**src/rtl/fp_to_int_pipe_pkg.sv**
```systemverilog
// Shared types for the bfloat16 -> int32/uint32 conversion pipeline.
// Holds the rounding-mode encoding, bf16 field widths and the stage-1 register layout.
package fp_to_int_pipe_pkg;

   typedef enum logic [1:0] {
      RNE = 2'b00,
      RTZ = 2'b01,
      RDN = 2'b10,
      RUP = 2'b11
   } fp_rnd_e;

   localparam int unsigned BF16_EXP_W = 8;
   localparam int unsigned BF16_MAN_W = 7;
   localparam int unsigned BF16_BIAS  = 127;

   // Zero and denormal operands share CLS_NUM; their magnitude is already zero.
   typedef enum logic [1:0] {
      CLS_NUM = 2'b00,
      CLS_INF = 2'b01,
      CLS_NAN = 2'b10,
      CLS_OVF = 2'b11
   } f2i_cls_e;

   typedef struct packed {
      logic        sign;
      f2i_cls_e    cls;
      logic        is_signed;
      fp_rnd_e     rnd_mode;
      logic [31:0] mag;
      logic        guard;
      logic        sticky;
   } f2i_s1_t;

endpackage

```
**src/rtl/fp_to_int_round.sv**
```systemverilog
// Stage-2 combinational round, saturate and negate for the bf16 -> integer path.
// Produces the final integer plus RISC-V fcvt invalid/inexact flags.
module fp_to_int_round
   import fp_to_int_pipe_pkg::*;
#(
   parameter int unsigned IntWidth = 32
) (
   input  f2i_s1_t              s1_i,
   output logic [IntWidth-1:0]  int_o,
   output logic                 nv_o,
   output logic                 nx_o
);

   logic        inc;
   logic        lost;
   logic [32:0] rounded;
   logic [31:0] res;
   logic        nv;

   always_comb begin
      lost = s1_i.guard | s1_i.sticky;
      inc  = 1'b0;
      unique case (s1_i.rnd_mode)
         RNE: inc = s1_i.guard & (s1_i.sticky | s1_i.mag[0]);
         RTZ: inc = 1'b0;
         RDN: inc = s1_i.sign & lost;
         RUP: inc = ~s1_i.sign & lost;
         default: inc = 1'b0;
      endcase
      rounded = {1'b0, s1_i.mag} + {32'd0, inc};

      res = '0;
      nv  = 1'b0;
      unique case (s1_i.cls)
         CLS_NAN: begin
            nv  = 1'b1;
            res = s1_i.is_signed ? 32'h7FFF_FFFF : 32'hFFFF_FFFF;
         end
         CLS_INF, CLS_OVF: begin
            nv = 1'b1;
            if (s1_i.sign) res = s1_i.is_signed ? 32'h8000_0000 : 32'h0000_0000;
            else           res = s1_i.is_signed ? 32'h7FFF_FFFF : 32'hFFFF_FFFF;
         end
         default: begin
            if (s1_i.is_signed) begin
               if (!s1_i.sign) begin
                  if (rounded > 33'h0_7FFF_FFFF) begin
                     nv  = 1'b1;
                     res = 32'h7FFF_FFFF;
                  end else begin
                     res = rounded[31:0];
                  end
               end else begin
                  if (rounded > 33'h0_8000_0000) begin
                     nv  = 1'b1;
                     res = 32'h8000_0000;
                  end else begin
                     res = 32'd0 - rounded[31:0];
                  end
               end
            end else begin
               if (!s1_i.sign) begin
                  if (rounded[32]) begin
                     nv  = 1'b1;
                     res = 32'hFFFF_FFFF;
                  end else begin
                     res = rounded[31:0];
                  end
               end else begin
                  // Negative values that round to zero are exact-or-inexact, never invalid.
                  nv  = (rounded != 33'd0);
                  res = 32'd0;
               end
            end
         end
      endcase

      int_o = res;
      nv_o  = nv;
      nx_o  = lost & ~nv;
   end

endmodule

```
**src/rtl/fp_to_int_pipe.sv**
```systemverilog
// Two-stage bfloat16 -> int32/uint32 converter with valid/ready on both sides.
// Stage 1 decodes and aligns the operand; stage 2 registers the rounded result.
module fp_to_int_pipe
   import fp_to_int_pipe_pkg::*;
#(
   parameter int unsigned IntWidth = 32,
   parameter int unsigned FpWidth  = 16
) (
   input  logic                 clk_i,
   input  logic                 rst_ni,
   input  logic                 in_valid_i,
   output logic                 in_ready_o,
   input  logic [FpWidth-1:0]   fp_i,
   input  logic                 is_signed_i,
   input  logic [1:0]           rnd_mode_i,
   output logic                 out_valid_o,
   input  logic                 out_ready_i,
   output logic [IntWidth-1:0]  int_o,
   output logic                 nv_o,
   output logic                 nx_o
);

   logic [BF16_EXP_W-1:0] exp_f;
   logic [BF16_MAN_W-1:0] man_f;
   logic signed [9:0]     e_unb;
   logic [38:0]           fx;
   f2i_s1_t               s1_d;
   f2i_s1_t               s1_q;
   logic                  s1_valid;
   logic                  s2_advance;
   logic [IntWidth-1:0]   rnd_int;
   logic                  rnd_nv;
   logic                  rnd_nx;

   assign s2_advance = ~out_valid_o | out_ready_i;
   assign in_ready_o = ~s1_valid | s2_advance;

   always_comb begin
      exp_f = fp_i[FpWidth-2 -: BF16_EXP_W];
      man_f = fp_i[BF16_MAN_W-1:0];
      e_unb = $signed({2'b00, exp_f}) - $signed(10'(BF16_BIAS));
      // 39-bit fixed point with 7 fraction bits: integer part lands in [38:7].
      fx    = {31'd0, 1'b1, man_f} << e_unb[4:0];

      s1_d           = '0;
      s1_d.sign      = fp_i[FpWidth-1];
      s1_d.is_signed = is_signed_i;
      s1_d.rnd_mode  = fp_rnd_e'(rnd_mode_i);
      s1_d.cls       = CLS_NUM;

      if (exp_f == '0) begin
         s1_d.sticky = (man_f != '0);
      end else if (exp_f == '1) begin
         s1_d.cls = (man_f == '0) ? CLS_INF : CLS_NAN;
      end else if (e_unb < 0) begin
         s1_d.guard  = (e_unb == -10'sd1);
         s1_d.sticky = ~((e_unb == -10'sd1) && (man_f == '0));
      end else if (e_unb > 10'sd31) begin
         s1_d.cls = CLS_OVF;
      end else begin
         s1_d.mag    = fx[38:7];
         s1_d.guard  = fx[6];
         s1_d.sticky = |fx[5:0];
      end
   end

   always_ff @(posedge clk_i or negedge rst_ni) begin
      if (!rst_ni) begin
         s1_valid <= 1'b0;
         s1_q     <= '0;
      end else if (in_ready_o) begin
         s1_valid <= in_valid_i;
         if (in_valid_i) s1_q <= s1_d;
      end
   end

   fp_to_int_round #(
      .IntWidth (IntWidth)
   ) u_round (
      .s1_i  (s1_q),
      .int_o (rnd_int),
      .nv_o  (rnd_nv),
      .nx_o  (rnd_nx)
   );

   always_ff @(posedge clk_i or negedge rst_ni) begin
      if (!rst_ni) begin
         out_valid_o <= 1'b0;
         int_o       <= '0;
         nv_o        <= 1'b0;
         nx_o        <= 1'b0;
      end else if (s2_advance) begin
         out_valid_o <= s1_valid;
         if (s1_valid) begin
            int_o <= rnd_int;
            nv_o  <= rnd_nv;
            nx_o  <= rnd_nx;
         end
      end
   end

endmodule

```
**config.mk**
```make
export PLATFORM = ihp-sg13g2
export DESIGN_NAME = fp_to_int_pipe
export DESIGN_NICKNAME = d
export VERILOG_FILES = /design/src/rtl/fp_to_int_pipe_pkg.sv /design/src/rtl/fp_to_int_round.sv /design/src/rtl/fp_to_int_pipe.sv
export SDC_FILE = /design/constraint.sdc
export NUM_CORES = 1
export LEC_CHECK = 0
export ABC_AREA = 0
export BUFFER_PORTS_ARGS = -buffer_cell sg13g2_buf_2
export CAP_MARGIN = 20
export CORE_ASPECT_RATIO = 1.25
export CORE_MARGIN = 18
export CORE_UTILIZATION = 60
export DETAILED_ROUTE_END_ITERATION = 8
export PLACE_DENSITY = 0.88
export SYNTH_ARGS = -nofsm -noshare
export SYNTH_HDL_FRONTEND = slang
export SYNTH_SLANG_ARGS = --single-unit
export TNS_END_PERCENT = 1
```
**constraint.sdc**
```tcl
create_clock -name clk_i -period 3.5 [get_ports clk_i]
set_input_delay 0.35 -clock clk_i [delete_from_list [all_inputs] [get_ports clk_i]]
set_output_delay 0.35 -clock clk_i [all_outputs]
set_load 0.02 [all_outputs]
```
==> results.md, run 1 <==
* Post-route ant nets at 0
* GRT overflow at 0
* Sw Pwr at 0.748 mW
* Reg-to-reg endpoint: int_o[21]$_DFFE_PN0P_
* Post-route DRC at 0
* Crit path buf inv count at 1
* Slowest CP cell: a221oi_1
* Tightest Pin Transition at 0.571 ns
* Io pins at 59
* Overall Global Routing Usage at 0.113
* RSZ-0062 raised after global routing: false
* Synth area leader: dfrbpq_1
* Clk Latency, worst-skew pair at 0.30 ns
* Cell breakdown of the critical path: or2_1 > and3_1 > nor4_1 > nand3b_1 > a221oi_1 > a21o_2 > and2_1 > buf_1 > a221oi_1 > o21ai_1
* Min-delay src: is_signed_i
* Kind of critical path: reg2reg
* P_leak at 460 nW
* Max-fanout violation count at 1
* Hold path depth at 3
* Core ar. at 18700 um2
* DR WL Metal4 at 2.80 mm
* Register area share after synthesis at 0.323
* Worst-path clk slew at 0.03 ns
* VDD IR-drop max at 5560 uV
* Fin crit share at 0.796
* TritonCTS Buffers at 17
* Post-CTS sizing at 0
* CP peak stage delay at 0.54 ns
* Hold Slack at 0.220 ns
* Violated checks: max-fanout violations
* CP endpoint kind: flop
* Hold Violations, Final at 0
* Port bufs at 58
* WL Metal2 at 12.3 mm
* First-pass GRT wire length at 40.4 mm
* Routability-driven placement congestion ratio at 0.514
* Startpoint types: flop
* Combinational Power Share at 0.218
* Share of layout cells above drive strength 1 at 0.0832
* Rel. slew slack at 0.772
* Multi-input logic area at 6640 um2
* Largest net degree at the start of global routing at 17
* Syn nets at 912
* Post-synthesis to final-layout area growth at 7.76%
* Min-Delay Endpoint: s1_q[36]$_DFFE_PN0P_
* Synth area leaders: dfrbpq_1 (32%), o21ai_1 (7.8%), nand2_1 (6.6%)
* Die ar. at 30600 um2
* Gate Count Post-Synth at 889
* Synth warn at 1
* Synth Cell Area at 11500 um2
* FP Rows at 40
* Count of final setup violators at 0
* Crit path required time at 3.67 ns
* Internal at 2.27 mW
* Die width at 160 um
* CTS Sinks at 76
* Vias per cell at 7.36
* Wire per inst at 27.3 um
* #FFs+latches synth at 76
* Final HPWL from detailed placement at 20.4 mm
* Wirelength, routed at 25.6 mm
* Antenna diode count at 0
* Clock Path Buffers at 2
* Min Clock Period, post-route at 2.79 ns
* Num tapcells at 0
* Reg area at 3720 um2
* Post-CTS Setup Bufs at 0
* Net Sw Frac at 0.248
* Pwr/cell area at 243 nW/um2
* Area share of the largest cell type after synthesis at 0.323
* Crit-path max FO at 7
* Final Max Slew Viols at 0
* Starting Density at 0.619
* Initial antenna violation count at 0
* Max Cap Viol at 0
* Setup TNS Final at 0 ns
* Fillers at 953
* Synth Area per Inst at 13.0 um2
* Netlist cell types at 32
* Sequential share of power at 0.460
* Die height at 191 um
* Routed vias at 6906
* Hold_buf cts at 0
* Ys flop type: dfrbpq_1
* Most used cell, CP: a221oi_1
* Cell family with most CP delay: simple AND/OR/NAND/NOR gates
* Vias in the first global route at 6291
* Worst Reg-to-Reg Cells at 10
* Metal3 WL post-DR at 10.4 mm
* Root buf cell: buf_8
* CTS tree: built
* R2r setup slk at 0.71 ns
* Fmax at 359 MHz
* Skew final at 0.00734 ns
* Clock share of power at 0.322
* TritonRoute pass-1 iters at 4
* Final nets at 959
* Detailed Route Iter0 Violations at 814
* Crit path DAT at 2.95 ns
* Hold Crit Class: in2reg
* H-Tree Depth at 4
* Run status: finished, violations left
* FF-to-FF Start: s1_q[1]$_DFFE_PN0P_
[cell usage after synthesis, types with 19 or more instances]
cell	n
a21o_1	24
a21oi_1	56
a221oi_1	22
a22oi_1	38
and2_1	23
buf_1	86
dfrbpq_1	76
inv_1	39
nand2_1	105
nand2b_1	19
nand3_1	38
nand4_1	21
nor2_1	59
nor3_1	34
o21ai_1	99
xnor2_1	24
[sequential cells by signal, summed over array words and instances, names as in the netlist]
name,flops
int_o,32
nv_o,1
nx_o,1
out_valid_o,1
s1_q,40
s1_valid,1
[worst max path at each step]
stage                              start               endpoint  cells after the start
floorplan           s1_q[39]$_DFFE_PN0P_   int_o[2]$_DFFE_PN0P_                     13
global placement     s1_q[1]$_DFFE_PN0P_  int_o[21]$_DFFE_PN0P_                     10
detailed placement   s1_q[1]$_DFFE_PN0P_  int_o[21]$_DFFE_PN0P_                     10
CTS                  s1_q[0]$_DFFE_PN0P_  int_o[21]$_DFFE_PN0P_                     10
global route         s1_q[0]$_DFFE_PN0P_  int_o[21]$_DFFE_PN0P_                     10
finish               s1_q[1]$_DFFE_PN0P_  int_o[21]$_DFFE_PN0P_                     10
[power groups by stage]
stage	Sequential, mW	Combinational [mW]	Clock (mW)
6_report	1.39	0.658	0.971
5_1_grt	1.40	0.720	1.02
4_1_cts	1.39	0.652	0.984
3_5_place_dp	1.40	0.647	0
3_3_place_gp	1.39	0.641	0
2_1_floorplan	1.45	0.401	0
[cell families (layout without fill, tap and decap cells)]
logic type	Yosys count	after routing	share of synthesized area
xor+xnor	37	37	0.0465
simple gates	375	375	0.289
compound gates	240	240	0.213
mux	14	14	0.0272
buf+inv	147	196	0.102
flops	76	76	0.323
[metal layers]
layer   global-route usage  part of all wire
Metal3               0.155              0.41
Metal5                   0            0.0017
Metal2               0.310              0.48
Metal4             0.00882              0.11
[final cells by class]
class                   count  area share
clock inverters             4     0.00175
multi-input cells         666       0.534
clock buffers              17      0.0602
repair buffers            136      0.0878
inverters                  39      0.0171
flip-flops and latches     76       0.299
[worst reg2reg max path: stages, from the launching register on]
cell and delay (ns):
dfrbpq_1 0.21, or2_1 0.15, and3_1 0.11, nor4_1 0.43, nand3b_1 0.32, a221oi_1 0.54, a21o_2 0.26, and2_1 0.20
buf_1 0.20, a221oi_1 0.12, o21ai_1 0.11
[layout by cell type (no fill, tap or decap)]
master,n
buf_16,16
dfrbpq_1,76
nand2_1,105
nand2b_1,19
o21ai_1,99
and4_1,10
buf_2,58
mux2_1,11
and2_1,23
nor2b_1,11
or2_1,17
a22oi_1,38
nor3_1,34
and3_1,14
buf_8,1
a221oi_1,22
nor4_2,1
nand3_1,38
or4_1,2
nor2_1,59
buf_1,78
a21o_1,24
a21o_2,1
a21oi_1,56
xor2_1,13
nand2b_2,1
nor4_1,10
xnor2_1,24
inv_1,43
nand3b_1,10
nand4_1,21
mux4_1,3
[stage by stage]
stage | instances | worst slack (ns) | instance area, um2 | util | total power, mW
finish | 938 | 0.714 | 12400 | 0.667 | 3.02
global route | 938 | 0.539 | 12400 | 0.667 | 3.13
CTS | 938 | 0.833 | 12400 | 0.667 | 3.02
detailed placement | 917 | 0.847 | 11700 | 0.626 | 2.04
global placement | 917 | 0.946 | 11700 | 0.626 | 2.03
floorplan | 889 | 1.59 | 11500 | - | 1.85
(Power assumes the default switching activity.)
==> run 2, diff against run 1 <==
Clock period 3.5 ns to 2.8 ns, I/O delays scaled along.
==> run 2 against run 1 <==
Effect of this change: the run still ends with max-fanout violations unresolved; first-iteration DRC count shrank 14%; clock skew is 0.0018 ns lower; wire length decreased by 0.53%; sequential share of layout area fell by 0.14 points; utilization is 0.31 points higher; worst hold slack worse by 0.073 ns; critical endpoint unchanged.
==> results.md, run 2 (same netlist as run 1, synthesis figures left out) <==
* Antenna diode count at 0
* Routed vias at 6832
* TritonRoute pass-1 iters at 6
* TritonCTS Buffers at 17
* Post-CTS sizing at 0
* Count of final setup violators at 0
* Tightest Pin Transition at 0.483 ns
* Internal at 2.84 mW
* Hold Violations, Final at 0
* Core ar. at 18700 um2
* Fmax at 407 MHz
* Crit path DAT at 2.62 ns
* Detailed Route Iter0 Violations at 702
* Kind of critical path: reg2reg
* Combinational Power Share at 0.218
* CP endpoint kind: flop
* Fin crit share at 0.877
* Die width at 160 um
* Post-synthesis to final-layout area growth at 8.27%
* Post-CTS Setup Bufs at 0
* FP Rows at 40
* Min-delay src: is_signed_i
* Initial antenna violation count at 0
* Overall Global Routing Usage at 0.113
* Rel. slew slack at 0.807
* Min Clock Period, post-route at 2.46 ns
* Post-route ant nets at 0
* Setup TNS Final at 0 ns
* Final Max Slew Viols at 0
* Clock share of power at 0.323
* Wire per inst at 26.9 um
* Post-Layout Inst Area at 12500 um2
* Startpoint types: flop
* Sequential share of power at 0.459
* Max reg flops at 40
* CTS tree: built
* Vias in the first global route at 6334
* First-pass GRT wire length at 40.2 mm
* Wirelength, routed at 25.5 mm
* Registers with the most flip-flops: s1_q x40, int_o x32
* Hold Crit Class: in2reg
* Routability-driven placement congestion ratio at 0.532
* Final HPWL from detailed placement at 20.3 mm
* Port bufs at 58
* Most frequent cells in the layout: nand2_1 (105), o21ai_1 (99), buf_1 (84), dfrbpq_1 (76), nor2_1 (59)
* Io pins at 59
* Root buf cell: buf_8
* Setup crit start: s1_q[3]$_DFFE_PN0P_
* Crit path required time at 2.96 ns
* Top reg by flops: s1_q
* Clock Path Buffers at 2
* Run status: finished, violations left
* Vias per cell at 7.23
* Net Sw Frac at 0.248
* Die height at 191 um
* Pwr/cell area at 303 nW/um2
* Violated checks: max-fanout violations
* Worst-path clk slew at 0.03 ns
* Hold_buf cts at 0
* Largest net degree at the start of global routing at 17
* GRT overflow at 0
* Crit-path max FO at 8
* Sw Pwr at 0.939 mW
* Clk Latency, worst-skew pair at 0.30 ns
* H-Tree Depth at 4
* Max-fanout violation count at 1
* FF-to-FF Start: s1_q[3]$_DFFE_PN0P_
* Skew final at 0.00558 ns
* VDD IR-drop max at 10500 uV
* Die ar. at 30600 um2
* Share of layout cells above drive strength 1 at 0.0836
* Num tapcells at 0
* RSZ-0062 raised after global routing: false
* Placed inst area at 11700 um2
* Max Cap Viol at 0
* Starting Density at 0.619
* P_leak at 450 nW
* Commonest non-fill, non-tap cell in the layout: nand2_1
* CTS Sinks at 76
* Final nets at 966
* Post-route DRC at 0
## run 2: path summary, 6_finish.rpt
| path | depth (start not counted) | slack [ns] | endpoint |
|---|---|---|---|
| worst max-delay path | 11 | 0.34 | int_o[21]$_DFFE_PN0P_ |
| worst min-delay path | 3 | 0.15 | s1_q[36]$_DFFE_PN0P_ |
| worst max register to register | 11 | 0.34 | int_o[21]$_DFFE_PN0P_ |
| worst min register to register | 2 | 0.28 | int_o[4]$_DFFE_PN0P_ |
| max in group asynchronous | 3 | 1.99 | int_o[26]$_DFFE_PN0P_ |
| min in group asynchronous | 1 | 0.22 | s1_q[26]$_DFFE_PN0P_ |
## run 2: cell type report
cell class	count	area, um2
repair buffers	143	1150
fillers	980	6150
flip-flops and latches	76	3720
inverters	39	212
clock buffers	17	749
multi-input cells	666	6640
clock inverters	4	21.8
## run 2: through the flow
step / util / total power, mW / setup slack (ns) / hold WS [ns] / std cells
floorplan: - / 2.31 / 0.889 / 0.280 / 889
global placement: 0.629 / 2.54 / 0.588 / 0.271 / 924
detailed placement: 0.629 / 2.56 / 0.459 / 0.276 / 924
CTS: 0.670 / 3.79 / 0.374 / 0.126 / 945
global route: 0.670 / 3.93 / 0.127 / 0.134 / 945
finish: 0.670 / 3.78 / 0.343 / 0.147 / 945
## run 2: layer usage
| layer | track usage | routed length [um] |
|---|---|---|
| Metal4 | 0.0150 | 2880 |
| Metal2 | 0.304 | 12200 |
| Metal5 | 0 | 25 |
| Metal3 | 0.155 | 10300 |
## run 2: power groups by stage
stage / logic [mW] / registers (mW) / clock network, mW
finish: 0.824 / 1.74 / 1.22
global route: 0.901 / 1.75 / 1.28
CTS: 0.819 / 1.74 / 1.24
detailed placement: 0.813 / 1.75 / 0
global placement: 0.801 / 1.74 / 0
floorplan: 0.501 / 1.81 / 0
## run 2: critical path: stages (launching register included)
cell,delay [ns]
dfrbpq_1,0.24
nand4_1,0.22
nor3_1,0.23
nand4_1,0.30
a221oi_1,0.35
buf_1,0.17
buf_1,0.17
buf_1,0.18
a21oi_1,0.09
a221oi_1,0.14
a221oi_1,0.14
o21ai_1,0.10
==> run 3, diff against run 2 <==
Settings changed: CELL_PAD_IN_SITES_DETAIL_PLACEMENT set to 0, CELL_PAD_IN_SITES_GLOBAL_PLACEMENT set to 1, CORE_UTILIZATION 60 to 48, PLACE_DENSITY 0.88 to 0.9.
==> run 3 against run 2 <==
Effect of this change: total power increased by 0.11%; sequential share of layout area about the same; global-route usage decreased by 1.5 points; sequential cell count unchanged; clock skew increased by 0.011 ns; combinational power increased by 0.5%; non-clock buffer count decreased by 2; worst setup slack got worse by 0.078 ns; die area increased by 20%; the run still ends with max-fanout violations unresolved; clock power about the same; clock-buffer cell count unchanged.
==> results.md, run 3 (same netlist as run 1, synthesis figures left out) <==
* Hold Crit Class: in2reg
* Max-fanout violation count at 1
* Largest net degree at the start of global routing at 17
* Post-route ant nets at 0
* Routed vias at 6790
* Fmax at 395 MHz
* Detailed Route Iter0 Violations at 520
* P_leak at 746 nW
* H-Tree Depth at 4
* Hold_buf cts at 0
* Clock Path Buffers at 2
* Starting Density at 0.491
* Hold path depth at 3
* Most frequent cells in the layout: nand2_1 (105), o21ai_1 (99), buf_1 (82), dfrbpq_1 (76)
* Skew final at 0.0166 ns
* Root buf cell: buf_8
* FF-to-FF Start: s1_q[10]$_DFFE_PN0P_
* Die ar. at 36600 um2
* Max Cap Viol at 0
* Kind of critical path: reg2reg
* Vias per cell at 7.20
* Crit path DAT at 2.72 ns
* TritonCTS Buffers at 17
* Post-synthesis to final-layout area growth at 8.09%
* Initial antenna violation count at 0
* Worst-path clk slew at 0.03 ns
* Clk Latency, worst-skew pair at 0.31 ns
* Setup crit start: s1_q[10]$_DFFE_PN0P_
* Min Clock Period, post-route at 2.53 ns
* Core ar. at 23500 um2
* VDD IR-drop max at 9690 uV
* Count of final setup violators at 0
* Pwr/cell area at 303 nW/um2
* Crit-path max FO at 8
* CP endpoint kind: flop
* CTS Sinks at 76
* CTS tree: built
* Final nets at 964
* Setup TNS Final at 0 ns
* Routability-driven placement congestion ratio at 0.509
* TritonRoute pass-1 iters at 5
* Commonest non-fill, non-tap cell in the layout: nand2_1
* Post-CTS Setup Bufs at 0
* Worst Reg-to-Reg Cells at 11
* Violated checks: max-fanout violations
* Wirelength, routed at 26.8 mm
* Port bufs at 58
* Min-delay src: is_signed_i
* Post-route DRC at 0
* Vias in the first global route at 6409
* Num tapcells at 0
* First-pass GRT wire length at 41.7 mm
* FP Rows at 45
* Run status: finished, violations left
* Hold Violations, Final at 0
* Post-CTS sizing at 0
* Reg-to-reg endpoint: int_o[15]$_DFFE_PN0P_
* Pwr Total at 3.79 mW
* Crit path required time at 2.99 ns
* Antenna diode count at 0
* Die width at 175 um
* Wire per inst at 28.4 um
* Final Max Slew Viols at 0
* Startpoint types: flop
* Die height at 209 um
* Registers with the most flip-flops: s1_q x40, int_o x32
* Tightest Pin Transition at 0.464 ns
* Fin crit share at 0.905
* Fillers at 1405
* Rel. slew slack at 0.815
* Io pins at 59
* RSZ-0062 raised after global routing: false
* GRT overflow at 0
* Top reg by flops: s1_q
* Min-Delay Endpoint: s1_q[36]$_DFFE_PN0P_
* Final HPWL from detailed placement at 21.7 mm
* Max reg flops at 40
* R2r setup slk at 0.27 ns
* Share of layout cells above drive strength 1 at 0.0838
* Overall Global Routing Usage at 0.0984
## run 3: changes by cell type in the layout (fill, tap and decap cells not counted)
cell,before,now
buf_1,84,82
buf_2,58,59
buf_4,1,0
## run 3: where the power goes
group | switching (mW) | internal [mW]
registers | 0.0672 | 1.67
logic | 0.515 | 0.313
clock network | 0.361 | 0.859
## run 3: layout make-up
class | instances | area (um2) | area share
inverters | 39 | 212 | 0.0170
multi-input cells | 666 | 6640 | 0.532
repair buffers | 141 | 1130 | 0.0906
clock inverters | 4 | 21.8 | 0.00174
clock buffers | 17 | 749 | 0.0601
flip-flops and latches | 76 | 3720 | 0.298
## run 3: metrics by stage
stage                util  hold WS (ns)  instance area (um2)  std cells  setup slack (ns)
finish              0.531         0.141                12500        943             0.266
global route        0.531         0.128                12500        943             0.105
CTS                 0.531         0.132                12500        943             0.314
detailed placement  0.498         0.277                11700        922             0.323
global placement    0.498         0.274                11700        922             0.294
floorplan               -         0.280                11500        889             0.889
## run 3: worst max-delay path, stage by stage (launching register included)
cell and delay [ns]:
dfrbpq_1 0.19, buf_1 0.16, nand3_1 0.16, nor4_1 0.28, nand3_1 0.30, o21ai_1 0.38, nand2_1 0.15, a21o_2 0.19
and2_1 0.18, buf_1 0.17, a221oi_1 0.21, nor2_1 0.06
## run 3: how the worst max path moves through the flow
stage | endpoint | slack (ns) | cells after the start
final | int_o[15]$_DFFE_PN0P_ | 0.27 | 11
after CTS | int_o[11]$_DFFE_PN0P_ | 0.31 | 11
after global placement | int_o[15]$_DFFE_PN0P_ | 0.29 | 11
after floorplan | int_o[2]$_DFFE_PN0P_ | 0.89 | 13
after global routing | int_o[11]$_DFFE_PN0P_ | 0.11 | 11
after detailed placement | int_o[7]$_DFFE_PN0P_ | 0.32 | 11
## run 3: metal layers
| layer | share of wire | GRT usage | routed length, um |
|---|---|---|---|
| Metal2 | 0.51 | 0.262 | 13600 |
| Metal5 | 0.00097 | 0 | 26 |
| Metal3 | 0.42 | 0.141 | 11200 |
| Metal4 | 0.073 | 0.00539 | 1960 |
